--- src/rtl/mem_port_arbiter_pkg.sv ---
`default_nettype none
// ---------------------------------------------------------------------------
// mem_port_arbiter_pkg : shared types for the single-port memory arbiter
// Rev 1.0
// ---------------------------------------------------------------------------
package mem_port_arbiter_pkg;

  localparam int WAIT_W = 16;

  typedef enum logic [1:0] {
    ARB_IDLE = 2'd0,
    ARB_OWN0 = 2'd1,
    ARB_OWN1 = 2'd2
  } arb_state_t;

  function automatic arb_state_t own_state(input logic idx);
    return idx ? ARB_OWN1 : ARB_OWN0;
  endfunction

endpackage
`default_nettype wire

--- src/rtl/mem_port_arbiter_if.sv ---
`default_nettype none
// ---------------------------------------------------------------------------
// mem_port_arbiter_if : requester and memory-side bus of the port arbiter
// Rev 1.0
// ---------------------------------------------------------------------------
interface mem_port_arbiter_if #(
  parameter int WIDTH  = 16,
  parameter int ADDR_W = 12
);
  logic [1:0]             req;
  logic [1:0]             lock;
  logic [1:0]             we;
  logic [1:0][ADDR_W-1:0] addr;
  logic [1:0][WIDTH-1:0]  wdata;
  logic [1:0]             gnt;
  logic [1:0]             rvalid;
  logic [WIDTH-1:0]       rdata;
  logic [ADDR_W-1:0]      mem_addr;
  logic [WIDTH-1:0]       mem_data;
  logic                   mem_wren;
  logic [WIDTH-1:0]       mem_q;
  logic [15:0]            wait_cycles;

  modport slave (
    input  req, lock, we, addr, wdata, mem_q,
    output gnt, rvalid, rdata, mem_addr, mem_data, mem_wren, wait_cycles
  );

  modport master (
    output req, lock, we, addr, wdata, mem_q,
    input  gnt, rvalid, rdata, mem_addr, mem_data, mem_wren, wait_cycles
  );
endinterface
`default_nettype wire

--- src/rtl/mem_port_arbiter_sat_counter.sv ---
`default_nettype none
// ---------------------------------------------------------------------------
// sat_counter : up-counter with synchronous clear that sticks at all-ones
// Rev 1.0
// ---------------------------------------------------------------------------
module sat_counter #(
  parameter int WIDTH = 16
) (
  input  wire logic             clk,
  input  wire logic             rst,
  input  wire logic             inc_i,
  input  wire logic             clr_i,
  output logic      [WIDTH-1:0] count_o
);

  logic [WIDTH-1:0] count_q;
  logic [WIDTH-1:0] count_d;

  always_comb begin
    count_d = count_q;
    if (clr_i) begin
      count_d = '0;
    end else if (inc_i && (count_q != '1)) begin
      count_d = count_q + WIDTH'(1);
    end
  end

  always_ff @(posedge clk or posedge rst) begin
    if (rst) begin
      count_q <= '0;
    end else begin
      count_q <= count_d;
    end
  end

  assign count_o = count_q;

endmodule
`default_nettype wire

--- src/rtl/mem_port_arbiter.sv ---
`default_nettype none
// ---------------------------------------------------------------------------
// mem_port_arbiter : two-requester arbiter with locked bursts for one memory port
// Rev 1.0
// ---------------------------------------------------------------------------
module mem_port_arbiter
  import mem_port_arbiter_pkg::*;
#(
  parameter int WIDTH     = 16,
  parameter int ADDR_W    = 12,
  parameter int MAX_BURST = 16
) (
  input  wire logic         clk,
  input  wire logic         rst,
  mem_port_arbiter_if.slave bus
);

  localparam int                   BEATS_W   = $clog2(MAX_BURST) + 1;
  localparam logic [BEATS_W-1:0]   BEATS_MAX = BEATS_W'(MAX_BURST);

  arb_state_t          state_q, state_d;
  logic                last_q, last_d;
  logic [BEATS_W-1:0]  beats_q, beats_d;
  logic [1:0]          rvalid_q, rvalid_d;
  logic [WIDTH-1:0]    rdata_q, rdata_d;

  logic                owned;
  logic                owner;
  logic                beat;
  logic                other_req;
  logic                cap_hit;
  logic                wait_inc;

  logic [1:0]          gnt;
  logic [ADDR_W-1:0]   mem_addr;
  logic [WIDTH-1:0]    mem_data;
  logic                mem_wren;

  assign owned     = (state_q != ARB_IDLE);
  assign owner     = (state_q == ARB_OWN1);
  assign beat      = owned & bus.req[owner];
  assign other_req = bus.req[~owner];
  assign cap_hit   = (beats_q + BEATS_W'(1)) >= BEATS_MAX;
  assign wait_inc  = (|bus.req) & ~beat;

  always_ff @(posedge clk or posedge rst) begin
    if (rst) begin
      state_q <= ARB_IDLE;
      last_q  <= 1'b1;
      beats_q <= '0;
    end else begin
      state_q <= state_d;
      last_q  <= last_d;
      beats_q <= beats_d;
    end
  end

  always_comb begin
    state_d = state_q;
    last_d  = last_q;
    case (state_q)
      ARB_IDLE: begin
        if (bus.req[0] && bus.req[1]) begin
          state_d = own_state(~last_q);
        end else if (bus.req[0]) begin
          state_d = ARB_OWN0;
        end else if (bus.req[1]) begin
          state_d = ARB_OWN1;
        end
      end
      ARB_OWN0, ARB_OWN1: begin
        if (!beat) begin
          state_d = other_req ? own_state(~owner) : ARB_IDLE;
        end else if (other_req && (!bus.lock[owner] || cap_hit)) begin
          // Yielding after a beat with the other side waiting flips priority.
          state_d = own_state(~owner);
          last_d  = owner;
        end
      end
      default: state_d = ARB_IDLE;
    endcase

    // Saturating at MAX_BURST keeps a long uncontested lock from wrapping.
    if ((state_d != state_q) || (state_d == ARB_IDLE)) begin
      beats_d = '0;
    end else if (beat && (beats_q != BEATS_MAX)) begin
      beats_d = beats_q + BEATS_W'(1);
    end else begin
      beats_d = beats_q;
    end
  end

  always_comb begin
    gnt      = '0;
    mem_addr = '0;
    mem_data = '0;
    mem_wren = 1'b0;
    if (owned) begin
      gnt[owner] = 1'b1;
      mem_addr   = bus.addr[owner];
      mem_data   = bus.wdata[owner];
      mem_wren   = bus.req[owner] & bus.we[owner];
    end
  end

  // The memory runs on the inverted clock, so mem_q is ready by the edge ending the beat.
  always_comb begin
    rvalid_d = bus.req & gnt & ~bus.we;
    rdata_d  = (|rvalid_d) ? bus.mem_q : rdata_q;
  end

  always_ff @(posedge clk or posedge rst) begin
    if (rst) begin
      rvalid_q <= '0;
      rdata_q  <= '0;
    end else begin
      rvalid_q <= rvalid_d;
      rdata_q  <= rdata_d;
    end
  end

  sat_counter #(
    .WIDTH (WAIT_W)
  ) u_wait_cnt (
    .clk     (clk),
    .rst     (rst),
    .inc_i   (wait_inc),
    .clr_i   (1'b0),
    .count_o (bus.wait_cycles)
  );

  assign bus.gnt      = gnt;
  assign bus.mem_addr = mem_addr;
  assign bus.mem_data = mem_data;
  assign bus.mem_wren = mem_wren;
  assign bus.rvalid   = rvalid_q;
  assign bus.rdata    = rdata_q;

endmodule
`default_nettype wire

--- src/flat_wrapper.sv ---
// flat-port wrapper written by rule: the top's interface ports become plain ports
module mem_port_arbiter_flat import mem_port_arbiter_pkg::*;
#(
  parameter int WIDTH     = 16,
  parameter int ADDR_W    = 12,
  parameter int MAX_BURST = 16
)
  (clk, rst, bus_req, bus_lock, bus_we, bus_addr, bus_wdata, bus_mem_q, bus_gnt, bus_rvalid, bus_rdata, bus_mem_addr, bus_mem_data, bus_mem_wren, bus_wait_cycles);
  mem_port_arbiter_if #(.WIDTH(WIDTH), .ADDR_W(ADDR_W)) bus_i ();
  input  wire logic clk;
  input  wire logic rst;
  input wire logic [$bits(bus_i.req)-1:0] bus_req;
  input wire logic [$bits(bus_i.lock)-1:0] bus_lock;
  input wire logic [$bits(bus_i.we)-1:0] bus_we;
  input wire logic [$bits(bus_i.addr)-1:0] bus_addr;
  input wire logic [$bits(bus_i.wdata)-1:0] bus_wdata;
  input wire logic [$bits(bus_i.mem_q)-1:0] bus_mem_q;
  output wire logic [$bits(bus_i.gnt)-1:0] bus_gnt;
  output wire logic [$bits(bus_i.rvalid)-1:0] bus_rvalid;
  output wire logic [$bits(bus_i.rdata)-1:0] bus_rdata;
  output wire logic [$bits(bus_i.mem_addr)-1:0] bus_mem_addr;
  output wire logic [$bits(bus_i.mem_data)-1:0] bus_mem_data;
  output wire logic [$bits(bus_i.mem_wren)-1:0] bus_mem_wren;
  output wire logic [$bits(bus_i.wait_cycles)-1:0] bus_wait_cycles;
  assign bus_i.req = bus_req;
  assign bus_i.lock = bus_lock;
  assign bus_i.we = bus_we;
  assign bus_i.addr = bus_addr;
  assign bus_i.wdata = bus_wdata;
  assign bus_i.mem_q = bus_mem_q;
  assign bus_gnt = bus_i.gnt;
  assign bus_rvalid = bus_i.rvalid;
  assign bus_rdata = bus_i.rdata;
  assign bus_mem_addr = bus_i.mem_addr;
  assign bus_mem_data = bus_i.mem_data;
  assign bus_mem_wren = bus_i.mem_wren;
  assign bus_wait_cycles = bus_i.wait_cycles;
  mem_port_arbiter #(.WIDTH(WIDTH), .ADDR_W(ADDR_W), .MAX_BURST(MAX_BURST)) u_core (.clk(clk), .rst(rst), .bus(bus_i));
endmodule
--- config.mk ---
export PLATFORM = asap7
export DESIGN_NAME = mem_port_arbiter_flat
export DESIGN_NICKNAME = d
export VERILOG_FILES = /design/src/rtl/mem_port_arbiter_pkg.sv /design/src/rtl/mem_port_arbiter_if.sv /design/src/rtl/mem_port_arbiter_sat_counter.sv /design/src/rtl/mem_port_arbiter.sv /design/src/flat_wrapper.sv
export SDC_FILE = /design/constraint.sdc
export NUM_CORES = 1
export LEC_CHECK = 0
export BUFFER_PORTS_ARGS = -buffer_cell BUFx3_ASAP7_75t_R
export CAP_MARGIN = 30
export CORE_MARGIN = 0.5
export CORE_UTILIZATION = 51
export CORNER = TC
export CTS_BUF_LIST = BUFx8_ASAP7_75t_R BUFx16f_ASAP7_75t_R
export CTS_CLUSTER_SIZE = 14
export DETAILED_ROUTE_END_ITERATION = 16
export PLACE_DENSITY = 0.87
export SLEW_MARGIN = 20
export SYNTH_ARGS = -nofsm -noshare
export SYNTH_HDL_FRONTEND = slang
export SYNTH_SLANG_ARGS = --single-unit
--- constraint.sdc ---
# times in ps, capacitances in fF
create_clock -name clk -period 860 [get_ports clk]
set_clock_uncertainty 20 [all_clocks]
set_input_delay 43 -clock clk [delete_from_list [all_inputs] [get_ports clk]]
set_output_delay 43 -clock clk [all_outputs]
set_load 1 [all_outputs]
---- Word-level counts from Yosys, hierarchy flattened ----
Cells that the tools add are included.
word-level totals
  register bits ........................... 42
  input port bits ......................... 80
  output and inout bits ................... 65
operators by class
  add/subtract/negate cells ............... 2
  $lt $le $gt $ge ......................... 4
  eq/ne operators ......................... 5
  muxes and demuxes ....................... 29
  bitwise gates (word level) .............. 8
  reduce and logical (&&, ||, !) cells .... 16
operator list
  operator                                                  count
  two-way mux 16 bit                                        3
  two-way mux 12 bit                                        3
  two-way mux 2 bit                                         9
  adder 16 x 1 -> 16 bit, second input constant             1
  != test 16 bit, second input constant                     1
  two-way mux 1 bit                                         10
  two-way mux 5 bit                                         2
  OR reduction 2 bit                                        3
  adder 5 x 1 -> 5 bit, second input constant               1
  greater-or-equal comparator 5 bit, second input constant  1
  logical AND 1 bit                                         5
  != test 5 bit, second input constant                      1
  bitwise AND 2 bit                                         2
  zero test 2 bit                                           2
  < comparator 1 x 2 -> 1 bit, second input constant        2
  case mux 2 bit (2 select lines)                           1
  nonzero test 2 bit                                        2
  bitwise AND 1 bit                                         3
  AND reduction 3 bit                                       1
  == test 2 x 1 -> 1 bit, second input constant             1
  == test 2 bit, second input constant                      1
  logical OR 1 bit                                          2
  != test 2 bit                                             1
  NOT 1 bit                                                 2
  other kinds (4)                                           4

---- Logic depth before layout (Yosys ltp) ----
Gate-level depths: netlist of run 1.
  word-level depth ........................ 12
  depth in mapped cells ................... 8

---- Modules after synthesis ----
From an unflattened synthesis of run 1, not the netlist that was laid out.
unflattened totals
  cells, all modules ...................... 274
  area, all modules ....................... 37.558 µm²
by module, submodules not included
  module            instances  cells an instance  area each (µm²)  sequential area each (µm²)
  mem_port_arbiter  1          181                24.801           9.856
  sat_counter       1          93                 12.758           6.065

---- Worst setup path before layout of run 1 ----
Ideal clock, no wire load.
  path type ............................... register to register
  from .................................... register u_core.u_wait_cnt.count_q[1], in the netlist u_core.u_wait_cnt.count_o[1]
  to ...................................... register u_core.u_wait_cnt.count_q[14], in the netlist u_core.u_wait_cnt.count_o[14]
  library setup time ...................... 7.7 ps
  arrival ................................. 298.3 ps
  data required time ...................... 832.3 ps
  path slack .............................. 534.1 ps
  cell stages (with the launch flop) ...... 7
  buffers on the path ..................... 0
  period minus slack after synthesis ...... 325.9 ps
  cells stage by stage .................... DFFASRHQNx1 OR5x1 OR3x1 OR4x2 OR3x1 OR3x1 AND2x4
between the ends
  word-level cells in the longest chain between the ends .. 2
  elaborated cells between the ends (all ways) .. 3
  classes of those cells .................. 1 x add/sub; 1 x eq/ne; 1 x reduce/logical
ends and longest elaborated chain
  element                                                                         line                                text
  start, declared                                                                 mem_port_arbiter_sat_counter.sv:16  logic [WIDTH-1:0] count_q;
  start signal, assigned                                                          mem_port_arbiter_sat_counter.sv:32  count_q <= count_d;
  parallel branches: the longest is 2 deep, another holds adder 16 x 1 -> 16 bit  n/a
Several ways; the timed one is not identified.
A chain may end at the register's enable or synchronous reset.

---- Worst setup path after layout of run 1 ----
  from .................................... register u_core.state_q[0]
  to ...................................... register u_core.u_wait_cnt.count_q[8], in the netlist u_core.u_wait_cnt.count_o[8]
between the ends
  word-level cells in the longest chain between the ends .. 7
  elaborated cells between the ends (all ways) .. 8
  classes of those cells .................. 1 x eq/ne; 2 x mux; 3 x bitwise; 2 x reduce/logical
ends and longest elaborated chain
  element                                                line                                text
  start, declared                                        mem_port_arbiter.sv:21              arb_state_t state_q, state_d;
  start signal, assigned                                 mem_port_arbiter.sv:52              state_q <= state_d;
  == test 2 bit                                          mem_port_arbiter.sv:40              assign owner = (state_q == ARB_OWN1);
  two-way mux 1 bit (not written as such) (2 in series)  mem_port_arbiter.sv:41              assign beat = owned & bus.req[owner];
  bitwise AND 1 bit *                                    mem_port_arbiter.sv:41
  NOT 1 bit *                                            mem_port_arbiter.sv:44              assign wait_inc = (|bus.req) & ~beat;
  bitwise AND 1 bit *                                    mem_port_arbiter.sv:44
  logical AND 1 bit *                                    mem_port_arbiter_sat_counter.sv:23  end else if (inc_i && (count_q != '1)) begin
Mark *: on every way between the ends. The rest lies on a longest branch, timed or not. The select of a mux whose other input is x is not followed.

==> results.sh, run 1 <==
export IMPL_status="finished clean"
export IMPL_setup_tns_ps=0
export IMPL_wl_per_cell_um=1.548
export IMPL_final_hold_viol_count=0
export IMPL_min_path_type="in2reg"
export IMPL_root_buffer="BUFx8"
export IMPL_final_cell_mix="BUFx3 (145), DFFASRHQNx1 (42), TIEHIx1 (42)"
export IMPL_ys_seq_elements=42
export IMPL_grt_use_total_pct=11.48
export IMPL_start_kind="flip-flop"
export IMPL_synth_area_per_cell_um2=0.1402
export IMPL_cts_tree="done"
export IMPL_die_area_um2=87.55
export IMPL_io_pins=145
export IMPL_port_buffers=144
export IMPL_dr_pass1_iters=4
export IMPL_place_gp_congestion=0.5516
export IMPL_yosys_area_share_xor_xnor_pct=7.245
export IMPL_grt_pass1_vias=3120
export IMPL_worstSetupPathType="reg2reg"
export IMPL_period_needed_ps=370.4
export IMPL_rsz0062_at_grt="no"
export IMPL_core_area_um2=67.36
export IMPL_synth_simple_area_share_pct=18.67
export IMPL_drt_vias_per_instance=6.096
export IMPL_seqPwrFrac_pct=32.6
export IMPL_dp_cells=485
export IMPL_drt_total_wl_um=791
export IMPL_yosysSeqAreaShare_pct=44.70
export IMPL_drv_slew=0
export IMPL_finish_instance_area_um2=53.13
export IMPL_area_delta_synth_final_pct=49.16
export IMPL_critPathCaptureType="flip-flop"
export IMPL_cts_htree_levels=2
export IMPL_path_max_fanout=36
export IMPL_crit_buf_inv=1
export IMPL_antenna_cells=0
export IMPL_switching_share_pct=35.17
export IMPL_die_w_um=9.357
export IMPL_drc=0
export IMPL_fmax_mhz=2700
export IMPL_synth_comb_area_leader="compound AO/OA/AOI/OAI gates"
export IMPL_regArea_um2=15.92
export IMPL_ys_flop_type="DFFASRHQNx1"
export IMPL_cts_resized_gates=0
export IMPL_async_reset_ff_share_pct=100.0
export IMPL_drt_iter0_drc=107
export IMPL_p_int_mw=0.2087
export IMPL_netlist_area_um2=35.62
export IMPL_layout_commonest_cell="BUFx3"
export IMPL_cts_buffer_depth=2
export IMPL_synthAdderAreaFrac_pct=0
export IMPL_crit_family="simple AND/OR/NAND/NOR gates"
export IMPL_p_leak_nw=39.87
export IMPL_crit_path_top_delay_cell="DFFASRHQNx1"
export IMPL_ant_nets=0
export IMPL_p_switching_mw=0.1132
export IMPL_holdWs_ps=1.822
export IMPL_cp_data_arrival_time_ps=382
export IMPL_place_hpwl_um=607.9
export IMPL_nNetsFinal=530
export IMPL_syn_instance_count=254
export IMPL_clock_sinks=42
export IMPL_start_util_pct=52.88
export IMPL_cap_viol_max_count=0
export IMPL_grt_overflow_total=0
export IMPL_slew_headroom_pct=55.57
export IMPL_setup_viol=0
export IMPL_num_vias=3115
export IMPL_placed_cell_area_um2=50.69
export IMPL_timing_final_crit_share_pct=43.07
export IMPL_multiInputGateArea_um2=16.64
export IMPL_cts_buffers=5
export IMPL_die_h_um=9.357
export IMPL_ir_drop_uv=1747
export IMPL_yosysUniqueCellTypes=30
export IMPL_ys_warnings_count=1
export IMPL_fin_cells=511
export IMPL_max_stage_delay_ps=80
export IMPL_power_frac_comb_pct=54.3
export IMPL_synth_compound_area_share_pct=20.79
export IMPL_cp_required_ps=871
export IMPL_drive_gt1_share_pct=45.45
export IMPL_n_fill_cell=356
export IMPL_grt_max_degree=43
export IMPL_p_clk_share_pct=13.2
export IMPL_crit_chain="INVx2 > AND2x2 > OR3x1 > OR3x2 > OR4x1 > XNOR2x2"
export IMPL_grt_pass1_wl_um=1314
export IMPL_placementRows=30
export IMPL_clk_pin_slew_ps=18
export IMPL_worst_pin_slew_ps=142.2
export IMPL_clk_insertion_delay_late_ps=49
export IMPL_power_density_nw_per_um2=6060
-- tightest hold or removal path: stages --
cell    delay (ps)
BUFx2           13
BUFx3           16
NOR2x1          11
-- Yosys cell counts (2+ instances only) --
library cell   n  area (um2)
AND3x1         5      0.4374
BUFx3          2      0.1750
XNOR2x2       13       2.085
OR3x2          2      0.2041
OAI21x1        4      0.4666
INVx1         40       1.750
AND2x2         2      0.1750
BUFx2         12      0.8748
OA21x2         8      0.8165
AO22x1        28       3.674
AND4x1         6      0.6124
XOR2x2         2      0.3208
DFFASRHQNx1   42       15.92
AO21x1        23       2.012
NOR2x1        26       2.274
OR3x1         13       1.137
INVx2          2      0.1166
OR2x2          3      0.2624
NAND2x1        5      0.4374
OR4x1          6      0.6124
-- layer usage --
metal	track usage [%]	share of wire [%]	wire length (um)	vias up
M1	-	-	-	1202
M2	23.56	30	241	1556
M3	22.46	47	374	246
M4	4.415	12	93	111
M5	6.216	10	81	0
M6	0	0	0	0
M7	0	0	0	-
-- kinds of logic after synthesis --
group | Yosys count
compound gates | 66
xor+xnor | 16
buf+inv | 57
flops | 42
other cells | 1
simple gates | 72
-- power by group through the flow --
stage	clock [mW]	sequential, mW	combinational, mW
after floorplan	0	0.102	0.109
after global placement	0	0.106	0.171
after detailed placement	0	0.106	0.173
after CTS	0.0428	0.105	0.175
after global routing	0.0445	0.107	0.183
final	0.0424	0.105	0.175
-- through the flow --
stage | power (mW) | setup slack (ps) | utilization, %
detailed placement | 0.2793 | 493.9 | 75.26
CTS | 0.3231 | 490.2 | 78.87
finish | 0.3220 | 489.6 | 78.87
global placement | 0.2772 | 498.5 | 75.26
global route | 0.3344 | 476.9 | 78.87
floorplan | 0.2114 | 534.1 | -
-- what timing repair did --
action	CTS	global route
setup buffers	0	0
hold buffers	18	0
hold endpoints to repair	18	0
-- final timing paths --
| check | from | slack, ps | to | depth (start not counted) |
|---|---|---|---|---|
| min reg2reg | u_core.u_wait_cnt.count_o[15] | 45 | u_core.u_wait_cnt.count_o[15] | 1 |
| min in group asynchronous | rst | 14 | u_core.bus.rdata[12] | 3 |
| max | u_core.state_q[0] | 490 | u_core.u_wait_cnt.count_o[8] | 6 |
| max reg2reg | u_core.state_q[0] | 490 | u_core.u_wait_cnt.count_o[8] | 6 |
| min | bus_we[1] | 2 | u_core.bus.rvalid[1] | 3 |
| max in group asynchronous | rst | 740 | u_core.last_q | 3 |
-- area by class of cell --
cell class	count	area share [%]
clock inverter	3	0.4665
tie	42	3.458
inverter	42	3.513
sequential	42	29.97
clock buffer	5	1.647
multi-input combinational	154	31.31
tap	60	3.293
timing repair buffer	163	26.34
-- flip-flops by register name, indices dropped and copies added, names as in the netlist --
register                   count
u_core.u_wait_cnt.count_o     16
u_core.bus.rdata              16
u_core.last_q                  1
u_core.state_q                 2
u_core.bus.rvalid              2
u_core.beats_q                 5
Power figures use the tool's default switching activity.
==> run 2, diff against run 1 <==
- CORE_UTILIZATION: 51 -> 43
- PLACE_DENSITY: 0.87 -> 0.79
- clock period: 860 -> 305 ps (I/O delays scaled with it)
==> results.sh, run 2 (synthesis results as in run 1) <==
export IMPL_drt_total_wl_um=885
export IMPL_use_m2_pct=21.99
export IMPL_holdWs_ps=-0.02878
export IMPL_ir_drop_uv=5016
export IMPL_setup_tns_ps=-47.39
export IMPL_multiInputGateArea_um2=16.71
export IMPL_die_h_um=10.10
export IMPL_cts_buffer_depth=2
export IMPL_period_needed_ps=322.6
export IMPL_grt_max_degree=33
export IMPL_grt_use_total_pct=10.72
export IMPL_cp_required_ps=328
export IMPL_cts_htree_levels=2
export IMPL_layout_commonest_cell="BUFx3"
export IMPL_clk_pin_slew_ps=16
export IMPL_crit_path_top_delay_cell="DFFASRHQNx1"
export IMPL_crit_top_cell="OR3x1"
export IMPL_nNetsFinal=586
export IMPL_clk_insertion_delay_late_ps=47
export IMPL_die_w_um=10.10
export IMPL_top_usage_layer="M2"
export IMPL_cap_viol_max_count=0
export IMPL_cts_buffers=5
export IMPL_worst_pin_slew_ps=110.6
export IMPL_start_util_pct=44.33
export IMPL_p_leak_nw=46.61
export IMPL_place_hpwl_um=672.9
export IMPL_fmax_mhz=3100
export IMPL_path_max_fanout=5
export IMPL_violations="hold timing, setup timing"
export IMPL_io_pins=145
export IMPL_setup_slack_ps=-17.58
export IMPL_ant_nets=0
export IMPL_drt_vias_per_instance=5.899
export IMPL_antenna_cells=0
export IMPL_n_fill_cell=403
export IMPL_drive_gt1_share_pct=51.28
export IMPL_root_buffer="BUFx8"
export IMPL_die_area_um2=102.0
export IMPL_final_hold_viol_count=1
export IMPL_cp_data_arrival_time_ps=346
export IMPL_grt_pass1_vias=3243
export IMPL_setup_viol=4
export IMPL_num_vias=3380
export IMPL_grt_overflow_total=0
export IMPL_drv_slew=0
export IMPL_post_place_ws_ps=-23.46
export IMPL_cts_tree="done"
export IMPL_max_stage_delay_ps=62
export IMPL_area_delta_synth_final_pct=62.75
export IMPL_wl_per_cell_um=1.545
export IMPL_final_cell_mix="BUFx3 (176), INVx1 (42), DFFASRHQNx1 (42), TIEHIx1 (42), BUFx2 (41)"
export IMPL_use_m4_pct=6.585
export IMPL_dr_pass1_iters=3
export IMPL_drt_iter0_drc=38
export IMPL_slew_headroom_pct=65.43
export IMPL_drc=0
export IMPL_regArea_um2=15.92
export IMPL_placementRows=33
export IMPL_crit_chain="OR5x1 > OR3x1 > OR4x2 > OR3x1 > OR3x1 > AND2x4"
export IMPL_power_density_nw_per_um2=16740
export IMPL_core_area_um2=80.35
export IMPL_grt_pass1_wl_um=1404
export IMPL_start_kind="flip-flop"
export IMPL_clock_sinks=42
export IMPL_status="finished, violations left"
export IMPL_use_m3_pct=21.62
export IMPL_place_gp_congestion=0.6056
export IMPL_rsz0062_at_grt="yes"
export IMPL_worstSetupPathType="reg2reg"
export IMPL_port_buffers=144
export IMPL_critPathCaptureType="flip-flop"
export IMPL_timing_final_crit_share_pct=105.8
export IMPL_min_path_type="in2reg"
==> run 2: changes by cell type in the layout (fill, tap and decap cells not counted), moves of 2 or more <==
cell	previous run	this run
BUFx6f	0	2
BUFx3	145	176
BUFx2	18	41
INVx1	40	42
==> run 2: per-layer routing <==
layer | part of all wire (%) | vias up | routed length (um)
M4 | 16 | 35 | 143
M2 | 33 | 1752 | 289
M1 | - | 1314 | -
M5 | 2.0 | 2 | 18
M6 | 0 | 0 | 0
M7 | 0 | - | 0
M3 | 49 | 277 | 433
==> run 2: area by class of cell <==
| type | instances | area share [%] |
|---|---|---|
| Inverter | 42 | 3.219 |
| Clock inverter | 3 | 0.2767 |
| Tie cell | 42 | 3.169 |
| Tap cell | 66 | 3.320 |
| Timing Repair Buffer | 219 | 32.22 |
| Multi-Input combinational cell | 154 | 28.82 |
| Sequential cell | 42 | 27.46 |
| Clock buffer | 5 | 1.509 |
==> run 2: metrics by stage <==
| stage | util [%] | power (mW) | instance area (um2) | cells | hold WS (ps) |
|---|---|---|---|---|---|
| global placement | 66.09 | 0.8213 | 53.10 | 515 | 11.71 |
| floorplan | - | 0.5974 | 37.49 | 295 | -6.376 |
| CTS | 71.46 | 0.9577 | 57.42 | 567 | 0.4247 |
| detailed placement | 66.09 | 0.8287 | 53.10 | 515 | 11.65 |
| finish | 72.15 | 0.9705 | 57.97 | 573 | -0.02878 |
| global route | 72.15 | 1.006 | 57.97 | 573 | 0.2874 |
==> run 2: worst paths after layout <==
check | from | end | slack [ps] | cells after the start
setup / recovery | u_core.u_wait_cnt.count_o[2] | u_core.u_wait_cnt.count_o[14] | -18 | 6
hold / removal | bus_mem_q[9] | u_core.bus.rdata[9] | -0.03 | 4
setup reg to reg | u_core.u_wait_cnt.count_o[2] | u_core.u_wait_cnt.count_o[14] | -18 | 6
hold reg to reg | u_core.u_wait_cnt.count_o[15] | u_core.u_wait_cnt.count_o[15] | 46 | 1
max in group asynchronous | rst | u_core.bus.rdata[1] | 177 | 5
min in group asynchronous | rst | u_core.bus.rdata[7] | 4 | 4
==> run 2: what timing repair did <==
| action | CTS | global route |
|---|---|---|
| gates resized for setup | 1 | 1 |
| hold endpoints to repair | 30 | 0 |
| pin swaps | 2 | 8 |
| hold buffers | 41 | 0 |
| endpoints found under the setup margin | 15 | 39 |
| setup buffers | 3 | 6 |
==> run 2: power by group <==
part           total [mW]  switching, mW  leakage [nW]  internal, mW
registers           0.283         0.0432          7.20         0.239
logic               0.577          0.237          38.1         0.339
clock network       0.111         0.0530          1.32        0.0584
==> run 2: critical path, delay by kind of cell (launching register included) <==
| family | cells | cell delay (ps) |
|---|---|---|
| flops | 1 | 62 |
| simple gates | 6 | 235 |
